[config.mk]
export PLATFORM = asap7
export DESIGN_NAME = mem_wb_stage_flat
export DESIGN_NICKNAME = d
export VERILOG_FILES = /design/src/rtl/mem_wb_stage_pkg.sv /design/src/rtl/mem_wb_stage_if.sv /design/src/rtl/mem_handshake_fsm.sv /design/src/rtl/mem_wb_stage.sv /design/src/flat_wrapper.sv
export SDC_FILE = /design/constraint.sdc
export NUM_CORES = 1
export LEC_CHECK = 0
export ABC_AREA = 1
export BUFFER_PORTS_ARGS = -buffer_cell BUFx2_ASAP7_75t_R
export CAP_MARGIN = 40
export CORE_MARGIN = 2
export CORE_UTILIZATION = 49
export CORNER = BC
export DETAILED_ROUTE_END_ITERATION = 16
export PLACE_DENSITY_LB_ADDON = 0.1
export REMOVE_ABC_BUFFERS = 1
export SETUP_SLACK_MARGIN = 10.0
export SLEW_MARGIN = 20
export SYNTH_ARGS = -nofsm -noshare
export SYNTH_HDL_FRONTEND = slang
export SYNTH_SLANG_ARGS = --single-unit
[constraint.sdc]
# times in ps, capacitances in fF
create_clock -name clk -period 442 [get_ports clk]
set_input_delay 22.1 -clock clk [delete_from_list [all_inputs] [get_ports clk]]
set_output_delay 22.1 -clock clk [all_outputs]
set_load 1 [all_outputs]
[src/rtl/mem_wb_stage_pkg.sv]
// Shared types and defaults for the MEM stage and MEM/WB pipeline register.
// Holds the handshake state encoding and the writeback bundle with its bubble value.
package mem_wb_stage_pkg;

   localparam int DEF_DATA_W = 32;
   localparam int DEF_REG_W  = 5;

   typedef enum logic {
      IDLE = 1'b0,
      WAIT = 1'b1
   } state_t;

   typedef struct packed {
      logic                  reg_write;
      logic                  mem_to_reg;
      logic [DEF_DATA_W-1:0] rdata;
      logic [DEF_DATA_W-1:0] alu;
      logic [DEF_REG_W-1:0]  rd;
   } memwb_t;

   localparam memwb_t MEMWB_BUBBLE = '0;

endpackage

[src/rtl/mem_wb_stage_if.sv]
// Data-memory request/ack bus between the MEM stage (master) and the memory (slave).
// Address, write data and direction are held stable by the stage while mem_req is high.
interface mem_wb_stage_if
   import mem_wb_stage_pkg::*;
#(
   parameter int DATA_W = DEF_DATA_W
);
   logic              mem_req;
   logic              mem_we;
   logic [DATA_W-1:0] mem_addr;
   logic [DATA_W-1:0] mem_wdata;
   logic              mem_ack;
   logic [DATA_W-1:0] mem_rdata;

   modport master (
      output mem_req, mem_we, mem_addr, mem_wdata,
      input  mem_ack, mem_rdata
   );

   modport slave (
      input  mem_req, mem_we, mem_addr, mem_wdata,
      output mem_ack, mem_rdata
   );
endinterface

[src/rtl/mem_handshake_fsm.sv]
// Memory handshake tracker: IDLE/WAIT state plus a wait counter bounding how long an access may stall.
// Stall and request gating are combinational; an ack on the timeout cycle wins over the abort.
module mem_handshake_fsm
   import mem_wb_stage_pkg::*;
#(
   parameter int TIMEOUT = 15,
   parameter int CNT_W   = 4
) (
   input  logic clk,
   input  logic reset,
   input  logic pending_i,
   input  logic mem_ack_i,
   output logic stall_o,
   output logic abort_o,
   output logic req_o
);

   state_t           state_q, state_d;
   logic [CNT_W-1:0] cnt_q, cnt_d;
   logic             timeout;

   assign timeout = (state_q == WAIT) && (cnt_q == CNT_W'(TIMEOUT));
   assign abort_o = timeout & ~mem_ack_i;
   assign req_o   = pending_i & ~timeout;
   assign stall_o = pending_i & ~(mem_ack_i | timeout);

   always_ff @(posedge clk or posedge reset) begin
      if (reset) begin
         state_q <= IDLE;
         cnt_q   <= '0;
      end else begin
         state_q <= state_d;
         cnt_q   <= cnt_d;
      end
   end

   always_comb begin
      state_d = state_q;
      cnt_d   = cnt_q;
      case (state_q)
         IDLE: begin
            if (pending_i && !mem_ack_i) begin
               state_d = WAIT;
               cnt_d   = CNT_W'(1);
            end
         end
         WAIT: begin
            if (mem_ack_i || timeout) begin
               state_d = IDLE;
               cnt_d   = '0;
            end else begin
               cnt_d = cnt_q + 1'b1;
            end
         end
         default: begin
            state_d = IDLE;
            cnt_d   = '0;
         end
      endcase
   end

endmodule

[src/rtl/mem_wb_stage.sv]
// MEM stage with MEM/WB register: issues the data access, stalls upstream until ack or timeout.
// Non-memory ops reach MEM/WB in 1 cycle; accesses insert one bubble per wait cycle.
module mem_wb_stage
   import mem_wb_stage_pkg::*;
#(
   parameter int DATA_W  = DEF_DATA_W,
   parameter int REG_W   = DEF_REG_W,
   parameter int TIMEOUT = 15,
   parameter int CNT_W   = 4
) (
   input  logic              clk,
   input  logic              reset,
   input  logic              RegWrite_in,
   input  logic              MemtoReg_in,
   input  logic              MemRead_in,
   input  logic              MemWrite_in,
   input  logic [DATA_W-1:0] ALU_result_in,
   input  logic [DATA_W-1:0] reg_read_data_2_in,
   input  logic [REG_W-1:0]  EX_MEM_RegisterRd_in,
   mem_wb_stage_if.master    mem_bus,
   output logic              MEM_Stall,
   output logic              mem_err,
   output logic              RegWrite_out,
   output logic              MemtoReg_out,
   output logic [DATA_W-1:0] mem_read_data_out,
   output logic [DATA_W-1:0] ALU_result_out,
   output logic [REG_W-1:0]  MEM_WB_RegisterRd_out
);

   logic   pending;
   logic   stall;
   logic   abort;
   logic   req;
   memwb_t wb_q, wb_d;
   logic   err_q, err_d;

   assign pending = MemRead_in | MemWrite_in;

   mem_handshake_fsm #(
      .TIMEOUT (TIMEOUT),
      .CNT_W   (CNT_W)
   ) u_fsm (
      .clk       (clk),
      .reset     (reset),
      .pending_i (pending),
      .mem_ack_i (mem_bus.mem_ack),
      .stall_o   (stall),
      .abort_o   (abort),
      .req_o     (req)
   );

   assign mem_bus.mem_req   = req;
   assign mem_bus.mem_we    = MemWrite_in;
   assign mem_bus.mem_addr  = ALU_result_in;
   assign mem_bus.mem_wdata = reg_read_data_2_in;
   assign MEM_Stall         = stall;

   // Load data is kept only for a pure load; a simultaneous store wins and drops it.
   always_comb begin
      wb_d  = MEMWB_BUBBLE;
      err_d = err_q;
      if (abort) begin
         err_d = 1'b1;
      end else if (!stall) begin
         wb_d.reg_write  = RegWrite_in;
         wb_d.mem_to_reg = MemtoReg_in;
         wb_d.alu        = ALU_result_in;
         wb_d.rd         = EX_MEM_RegisterRd_in;
         wb_d.rdata      = (MemRead_in && !MemWrite_in && mem_bus.mem_ack)
                           ? mem_bus.mem_rdata : '0;
      end
   end

   always_ff @(posedge clk or posedge reset) begin
      if (reset) begin
         wb_q  <= MEMWB_BUBBLE;
         err_q <= 1'b0;
      end else begin
         wb_q  <= wb_d;
         err_q <= err_d;
      end
   end

   assign mem_err               = err_q;
   assign RegWrite_out          = wb_q.reg_write;
   assign MemtoReg_out          = wb_q.mem_to_reg;
   assign mem_read_data_out     = wb_q.rdata;
   assign ALU_result_out        = wb_q.alu;
   assign MEM_WB_RegisterRd_out = wb_q.rd;

endmodule

[src/flat_wrapper.sv]
// flat-port wrapper written by rule: the top's interface ports become plain ports
module mem_wb_stage_flat import mem_wb_stage_pkg::*;
#(
   parameter int DATA_W  = DEF_DATA_W,
   parameter int REG_W   = DEF_REG_W,
   parameter int TIMEOUT = 15,
   parameter int CNT_W   = 4
)
  (clk, reset, RegWrite_in, MemtoReg_in, MemRead_in, MemWrite_in, ALU_result_in, reg_read_data_2_in, EX_MEM_RegisterRd_in, MEM_Stall, mem_err, RegWrite_out, MemtoReg_out, mem_read_data_out, ALU_result_out, MEM_WB_RegisterRd_out, mem_bus_mem_req, mem_bus_mem_we, mem_bus_mem_addr, mem_bus_mem_wdata, mem_bus_mem_ack, mem_bus_mem_rdata);
  mem_wb_stage_if #(.DATA_W(DATA_W)) mem_bus_i ();
  input  logic clk;
  input  logic reset;
  input  logic RegWrite_in;
  input  logic MemtoReg_in;
  input  logic MemRead_in;
  input  logic MemWrite_in;
  input  logic [DATA_W-1:0] ALU_result_in;
  input  logic [DATA_W-1:0] reg_read_data_2_in;
  input  logic [REG_W-1:0] EX_MEM_RegisterRd_in;
  output logic MEM_Stall;
  output logic mem_err;
  output logic RegWrite_out;
  output logic MemtoReg_out;
  output logic [DATA_W-1:0] mem_read_data_out;
  output logic [DATA_W-1:0] ALU_result_out;
  output logic [REG_W-1:0] MEM_WB_RegisterRd_out;
  output wire logic [$bits(mem_bus_i.mem_req)-1:0] mem_bus_mem_req;
  output wire logic [$bits(mem_bus_i.mem_we)-1:0] mem_bus_mem_we;
  output wire logic [$bits(mem_bus_i.mem_addr)-1:0] mem_bus_mem_addr;
  output wire logic [$bits(mem_bus_i.mem_wdata)-1:0] mem_bus_mem_wdata;
  input wire logic [$bits(mem_bus_i.mem_ack)-1:0] mem_bus_mem_ack;
  input wire logic [$bits(mem_bus_i.mem_rdata)-1:0] mem_bus_mem_rdata;
  assign mem_bus_mem_req = mem_bus_i.mem_req;
  assign mem_bus_mem_we = mem_bus_i.mem_we;
  assign mem_bus_mem_addr = mem_bus_i.mem_addr;
  assign mem_bus_mem_wdata = mem_bus_i.mem_wdata;
  assign mem_bus_i.mem_ack = mem_bus_mem_ack;
  assign mem_bus_i.mem_rdata = mem_bus_mem_rdata;
  mem_wb_stage #(.DATA_W(DATA_W), .REG_W(REG_W), .TIMEOUT(TIMEOUT), .CNT_W(CNT_W)) u_core (.clk(clk), .reset(reset), .RegWrite_in(RegWrite_in), .MemtoReg_in(MemtoReg_in), .MemRead_in(MemRead_in), .MemWrite_in(MemWrite_in), .ALU_result_in(ALU_result_in), .reg_read_data_2_in(reg_read_data_2_in), .EX_MEM_RegisterRd_in(EX_MEM_RegisterRd_in), .mem_bus(mem_bus_i), .MEM_Stall(MEM_Stall), .mem_err(mem_err), .RegWrite_out(RegWrite_out), .MemtoReg_out(MemtoReg_out), .mem_read_data_out(mem_read_data_out), .ALU_result_out(ALU_result_out), .MEM_WB_RegisterRd_out(MEM_WB_RegisterRd_out));
endmodule
==> reports/qor.yml, run 1 <==
sta:
  holdWs_ps: 5.22
  setup_viol: 0
  fmax_mhz: 3820
  max_slew_margin_pct: 55.0
  slew_viol_final: 0
  worst_slew_pin_slew_ps: 144
  hold_violations: 0
  post-route-min-period_ps: 262
  fin_crit_sh_pct: 59.3
  rsz0062_at_grt: "no"
  worst_clock_skew_ps: 4.06
  tns_ps: 0
  worst_slack_ps: 180
clocking:
  clock_latency_ps: 47
  cts_root_buffer: "BUFx2"
  cts.sinks: 77
  cts_max_path_buffers: 2
  clkTransAtPathRegs_ps: 27
  cts_setup_buffers: 0
  numCtsBuffers: 9
  ctsHtreeMaxLevel: 3
  cts_tree: "built"
global_route:
  grt_max_degree: 41
  grt_pass1_vias: 4361
  grt_overflow_total: 0
  track_usage_pct: 8.54
  grt_first_pass_wirelength_mm: 2.27
logic_synthesis:
  syn_inst: 376
  synth_top_area_cell: "DFFASRHQNx1"
  yosys_warnings: 1
  synth_top_area_share_pct: 54.4
  ys_seq_elements: 77
  syn_area_per_cell_um2: 0.143
  yosysSeqAreaShare_pct: 54.4
  ys_top_cells_by_area: "DFFASRHQNx1 (54%), OAI21x1 (9.3%), BUFx2 (9.2%), INVx1 (6.5%), AND2x2 (5.5%)"
  syn_area_um2: 53.7
  yosysUniqueCellTypes: 23
worst_setup_path:
  reg2reg_depth: 6
  path_delay_family: "flip-flops"
  crit_required_ps: 420
  r2r_end: "u_core.MEM_WB_RegisterRd_out[3]"
  ff2ff_setup_slack_ps: 222
  crit_chain: "NOR2x2, AND2x4, AOI21x1, BUFx6f, BUFx2"
  critPathLaunchType: "register"
  worst-setup-path-type: "reg2out"
  crit_fanout: 10
  crit_slowest_cell: "DFFASRHQNx1"
  end_kind: "output port"
  rr_startpoint: "u_core.u_fsm.cnt_q[0]"
  slowest_delay_ps: 62
  worstPathBufferInverterCount: 2
  crit_arrival_ps: 240
finish:
  drive_gt1_share_pct: 55.4
  multi_input_area_um2: 14.1
  area_growth_pct: 47.5
  nFillCells: 553
  regArea_um2: 29.2
  finalNetCount: 826
  final_util_pct: 74.4
  antenna_cells: 0
floorplan:
  ios: 247
  die_x_um: 14.5
  die-area_um2: 209
  core_area_um2: 106
  rows: 38
  die_h_um: 14.5
  start_util_pct: 50.4
route:
  wl_mm: 1.51
  routed_via_density: 5.40
  avgRoutedWirePerCell_um: 1.89
  drt_iter0_drc: 97
  drt.antenna.violating_nets: 0
  vias: 4307
  drcViolationCount: 0
  dr.pass1.iters: 4
flow_run:
  max-cap-violations: 0
worst_hold_path:
  hold_path_depth: 4
  hp-start: "MemWrite_in"
  holdPathEnd: "u_core.u_fsm.cnt_q[1]"
  hp-class: "in2reg"
run_status:
  status: "finished, final reports clean"
pwr:
  power_uw: 487
  ir_drop_v: 0.00234
  p_per_area_nw_per_um2: 6160
  leakage_uw: 0.0356
placed_design:
  hpwl_mm: 1.14
  place_ws_ps: 229
  portBuffers: 182
  routabilityCongestion: 0.540
repair_timing:
item                                   4_1_cts  5_1_grt
hold buffers                               132       15
gates resized for setup                      0        0
setup endpoints to repair                    0        0
endpoints found under the hold margin       99       34
cell usage in the layout (no fill, tap or decap):
| cell | n |
|---|---|
| BUFx8 | 1 |
| OAI21x1 | 43 |
| TIEHIx1 | 77 |
| NAND3x1 | 1 |
| OR2x2 | 1 |
| AOI22x1 | 1 |
| INVx3 | 2 |
| NOR2x2 | 11 |
| OAI22x1 | 2 |
| INVx1 | 79 |
| NOR2x1 | 32 |
| BUFx16f | 2 |
| BUFx2 | 339 |
| BUFx3 | 3 |
| BUFx12 | 1 |
| INVx2 | 2 |
| AND2x2 | 34 |
| AND3x1 | 1 |
| INVx4 | 1 |
| BUFx6f | 1 |
| NAND2x1 | 6 |
| BUFx12f | 1 |
| AND2x4 | 1 |
| AO21x1 | 2 |
| DFFASRHQNx1 | 77 |
| AOI21x1 | 1 |
state kept, by name, indices dropped and copies added, names as in the netlist:
register / cells
u_core.ALU_result_out: 32
u_core.mem_read_data_out: 32
u_core.MEM_WB_RegisterRd_out: 5
u_core.u_fsm.cnt_q: 4
u_core.MemtoReg_out: 1
u_core.RegWrite_out: 1
u_core.mem_err: 1
u_core.u_fsm.state_q: 1
worst register-to-register path: cells and delay by family, from the launching register on:
family / cells / stage delay [ps]
buffers and inverters: 2 / 61
AND/OR/NAND/NOR: 3 / 55
flip-flops: 1 / 62
AO/OA/AOI/OAI: 1 / 38
routing by layer:
layer  routed length, µm  global-route usage [%]  up-vias
M1                     -                       -     1628
M2                   450                    15.0     2181
M3                   636                    15.2      321
M4                   258                    6.74      135
M5                   127                    4.43       32
M6                    37                    2.13       10
M7                     1                       0        -
synth_stat cells:
library cell,instances
DFFASRHQNx1,77
AOI21x1,1
OR2x2,1
BUFx16f,1
NAND3x1,1
AND2x4,1
BUFx4f,5
NOR2x1,32
OAI21x1,43
INVx2,1
BUFx3,1
AOI22x1,1
TIEHIx1,1
AO21x1,2
BUFx6f,4
AND3x1,1
OAI22x1,2
INVx1,80
NAND2x1,6
BUFx4,2
BUFx2,68
AND2x2,34
NOR2x2,11
cells by family (layout without fill, tap and decap cells):
family	Yosys count	count (layout)	synth area share, %
compound gates	49	49	10.7
buf+inv	162	432	19.2
flops	77	77	54.4
other cells	1	77	0.0815
simple gates	87	87	15.6
report_power, final:
group | switching, µW | internal, µW | total (µW)
combinational | 68.2 | 69.9 | 138
clock | 88.6 | 59.3 | 148
sequential | 9.80 | 191 | 201
total | 167 | 321 | 487
stage by stage:
stage | std cells | instance area (µm²)
after floorplan | 371 | 50.2
after global placement | 632 | 66.0
after detailed placement | 636 | 67.1
after CTS | 783 | 78.0
after global routing | 798 | 79.1
final | 798 | 79.1
how the worst max path moves through the flow:
stage / start / endpoint / slack [ps] / depth (start not counted)
floorplan: u_core.u_fsm.cnt_q[0] / u_core.ALU_result_out[0] / 175 / 4
global placement: u_core.u_fsm.cnt_q[0] / u_core.ALU_result_out[2] / 209 / 5
detailed placement: u_core.u_fsm.cnt_q[0] / u_core.MEM_WB_RegisterRd_out[1] / 229 / 6
CTS: u_core.u_fsm.cnt_q[0] / MEM_Stall / 179 / 5
global route: u_core.u_fsm.cnt_q[0] / MEM_Stall / 169 / 5
finish: u_core.u_fsm.cnt_q[0] / MEM_Stall / 180 / 5
cell type report:
class | count | share of cell area [%]
flip-flops and latches | 77 | 36.9
repair buffers | 336 | 32.0
multi-input cells | 136 | 17.9
inverters | 81 | 4.51
tie cells | 77 | 4.26
well taps | 76 | 2.80
clock buffers | 12 | 1.44
clock inverters | 3 | 0.295
Power figures use the tool's default switching activity.
==> inputs of run 2 (changes only) <==
ABC_AREA = 0   (was 1)
CORE_UTILIZATION = 40   (was 49)
clock period = 238 ps   (was 442 ps; I/O delays follow)
==> run 2 against run 1 <==
Net effect:
- clock-buffer cell count increased by 1
- critical endpoint is now u_core.ALU_result_out[3]
- sequential power increased by 79%
- largest power group unchanged
- register-to-register slack got worse by 180 ps
- clock power increased by 110%
- core utilization decreased by 8.0 points
- first-iteration DRC count decreased by 3.1%
- sequential share of layout area decreased by 0.095 points
- global-route usage decreased by 1.4 points
- synthesized area decreased by 7.4%
- via count decreased by 3.1%
- worst setup slack got worse by 140 ps
- die area increased by 9.6%
- largest cell class unchanged
==> reports/qor.yml, run 2 <==
finish:
  finalNetCount: 869  # +5.2%
  mostFrequentLayoutCell: "BUFx2"
  area_growth_pct: 59.7
  regArea_um2: 29.2  # unchanged
  antenna_cells: 0  # unchanged
  finalNonFillerCells: 846  # +6.0%
  nFillCells: 646  # +17%
  multi_input_area_um2: 9.49  # -33%
  mostFrequentLayoutCells: "BUFx2 (378), INVx1 (116), DFFASRHQNx1 (77), TIEHIx1 (77), AND2x2 (33)"
  drive_gt1_share_pct: 58.5  # +3.1 points
floorplan:
  die-area_um2: 229  # +9.6%
  die_x_um: 15.1  # +4.7%
  core_area_um2: 120  # +12%
  ios: 247  # unchanged
  rows: 40  # +5.3%
  start_util_pct: 41.6  # -8.9 points
  die_h_um: 15.1  # +4.7%
logic_synthesis:
  ys_seq_elements: 77  # unchanged
  synthArstFlopShare_pct: 100  # unchanged
  yosysSeqAreaShare_pct: 58.7  # +4.3 points
  synthMostInstantiatedCell: "INVx1"
  synth_top_area_share_pct: 58.7  # +4.3 points
  synth_ff_type: "DFFASRHQNx1"
  synth_top_area_cell: "DFFASRHQNx1"
  ys_top_cells_by_area: "DFFASRHQNx1 (59%), INVx1 (10%), BUFx2 (10%), AND2x2 (5.8%), NOR2x1 (5.6%)"
  synth_common_cells: "INVx1 (117), DFFASRHQNx1 (77), BUFx2 (70), AND2x2 (33), NOR2x1 (32)"
  syn_area_per_cell_um2: 0.135  # -5.1%
  yosysUniqueCellTypes: 23  # unchanged
  syn_area_um2: 49.7  # -7.4%
  yosys_warnings: 1  # unchanged
  syn_inst: 367  # -2.4%
clocking:
  cts_tree: "built"
  cts_setup_buffers: 0  # unchanged
  cts_max_path_buffers: 2  # unchanged
  clkTransAtPathRegs_ps: 18  # -10 ps
  ctsHtreeMaxLevel: 3  # unchanged
  cts.sinks: 77  # unchanged
  numCtsBuffers: 9  # unchanged
  post_cts_resize_count: 0  # unchanged
  clock_latency_ps: 46  # about the same
  hold_buffers: 132  # unchanged
  cts_root_buffer: "BUFx4"
global_route:
  grt_first_pass_wirelength_mm: 2.04  # -9.9%
  grt-busiest-layer: "M3"
  grt_overflow_total: 0  # unchanged
  use_m2_pct: 12.1  # -2.9 points
  track_usage_pct: 7.17  # -1.4 points
  m4_usage_pct: 5.06  # -1.7 points
  use_m3_pct: 13.0  # -2.2 points
  grt_pass1_vias: 3942  # -9.6%
  grt_max_degree: 30  # -27%
worst_setup_path:
  crit_fanout: 27  # +17
  r2r_end: "u_core.ALU_result_out[3]"
  end_kind: "register"
  slowest_delay_ps: 60  # -2 ps
  reg2reg_depth: 4  # -2
  crit_arrival_ps: 233  # -7 ps
  ff2ff_setup_slack_ps: 38  # -184 ps
  critPathLaunchType: "register"
  crit_chain: "OR5x1, AO32x2, BUFx6f, NOR2x1"
  worst-setup-path-type: "reg2reg"
  path_delay_family: "flip-flops"
  crit_required_ps: 271  # -149 ps
  crit_slowest_cell: "DFFASRHQNx1"
  rr_startpoint: "u_core.u_fsm.cnt_q[1]"
  worstPathBufferInverterCount: 1  # -1
route:
  drcViolationCount: 0  # unchanged
  vias: 4174  # -3.1%
  drt.antenna.violating_nets: 0  # unchanged
  dr.pass1.iters: 3  # -1
  drt_iter0_drc: 94  # -3.1%
  avgRoutedWirePerCell_um: 1.70  # -10%
  routed_via_density: 4.93  # -8.6%
  wl_mm: 1.44  # -4.7%
worst_hold_path:
  holdPathEnd: "u_core.ALU_result_out[4]"
  hp-class: "in2reg"
  hold_path_depth: 5  # +1
  hp-start: "ALU_result_in[4]"
placed_design:
  place_inst: 636  # unchanged
  routabilityCongestion: 0.541  # about the same
  portBuffers: 182  # unchanged
  hpwl_mm: 1.05  # -7.9%
sta:
  setup_viol: 0  # unchanged
  slew_viol_final: 0  # unchanged
  hold_violations: 0  # unchanged
  worst_clock_skew_ps: 2.25  # -1.81 ps
  rsz0062_at_grt: "no"
  max_slew_margin_pct: 72.7  # +18 points
  worst_slew_pin_slew_ps: 87.3  # -56.6 ps
  fmax_mhz: 5000
  post-route-min-period_ps: 200
  fin_crit_sh_pct: 84.0
flow_run:
  max-cap-violations: 0  # unchanged
pwr:
  ir_drop_v: 0.00730  # +210%
  leakage_uw: 0.0365  # +2.3%
  power_uw: 908  # +86%
  p_per_area_nw_per_um2: 11400  # +86%
run_status:
  status: "finished, final reports clean"
run 2: cell count changes after synthesis, sizes merged, moves of 3 or more:
cell	before	now
NAND2	6	1
OAI21	43	2
AO32	0	3
INV	81	117
AND3	1	4
BUF	81	76
run 2: report_power, final:
part / leakage [µW] / switching [µW] / internal [µW] / total, µW
clock network: 0.00130 / 163 / 154 / 317
logic: 0.0269 / 104 / 127 / 231
registers: 0.00830 / 9.52 / 350 / 360
run 2: cells by family (layout without fill, tap and decap cells):
group                  Yosys count  in the layout  synth area share [%]
AO/OA/AOI/OAI                   10             10                  2.26
XOR/XNOR                         1              1                 0.323
buffers and inverters          193            516                  22.1
flip-flops                      77             77                  58.7
other                            1             77                0.0880
AND/OR/NAND/NOR                 85             85                  16.5
run 2: worst register-to-register path, stage delays in order, from the launching register on:
cell         delay, ps
DFFASRHQNx1         60
OR5x1               44
AO32x2              33
BUFx6f              27
NOR2x1              24
run 2: layout make-up:
cell class / instances / area share, %
Clock buffer: 13 / 1.86
Inverter: 117 / 6.47
Clock inverter: 3 / 0.276
Sequential cell: 77 / 36.8
Timing Repair Buffer: 383 / 35.5
Multi-Input combinational cell: 96 / 12.0
Tie cell: 77 / 4.24
Tap cell: 80 / 2.94
run 2: worst max path at each step:
stage	startpoint	endpoint	slack, ps	depth (start not counted)
after global routing	u_core.u_fsm.cnt_q[1]	u_core.ALU_result_out[3]	35	4
after detailed placement	u_core.u_fsm.cnt_q[1]	u_core.ALU_result_out[3]	44	4
after global placement	u_core.u_fsm.cnt_q[1]	u_core.RegWrite_out	46	4
after CTS	u_core.u_fsm.cnt_q[1]	u_core.ALU_result_out[11]	41	4
after floorplan	u_core.u_fsm.cnt_q[0]	u_core.ALU_result_out[0]	-54	3
final	u_core.u_fsm.cnt_q[1]	u_core.ALU_result_out[3]	38	4
run 2: metrics by stage:
step           hold slack, ps  cell area (µm²)  setup WS, ps  setup TNS (ps)  utilization, %
2_1_floorplan            13.3             47.2         -53.7           -2057               -
3_3_place_gp             23.9             63.5          45.8               0            53.1
3_5_place_dp             23.9             63.5          44.1               0            53.1
4_1_cts                 -24.4             74.8          40.8               0            62.6
5_1_grt                -0.226             79.3          34.5               0            66.4
6_report                 1.21             79.3          38.0               0            66.4
run 2: per-layer routing:
| metal | vias to the layer above | wire length (µm) |
|---|---|---|
| M1 | 1650 | - |
| M2 | 2047 | 406 |
| M3 | 288 | 605 |
| M4 | 143 | 221 |
| M5 | 42 | 162 |
| M6 | 4 | 44 |
| M7 | - | 0 |
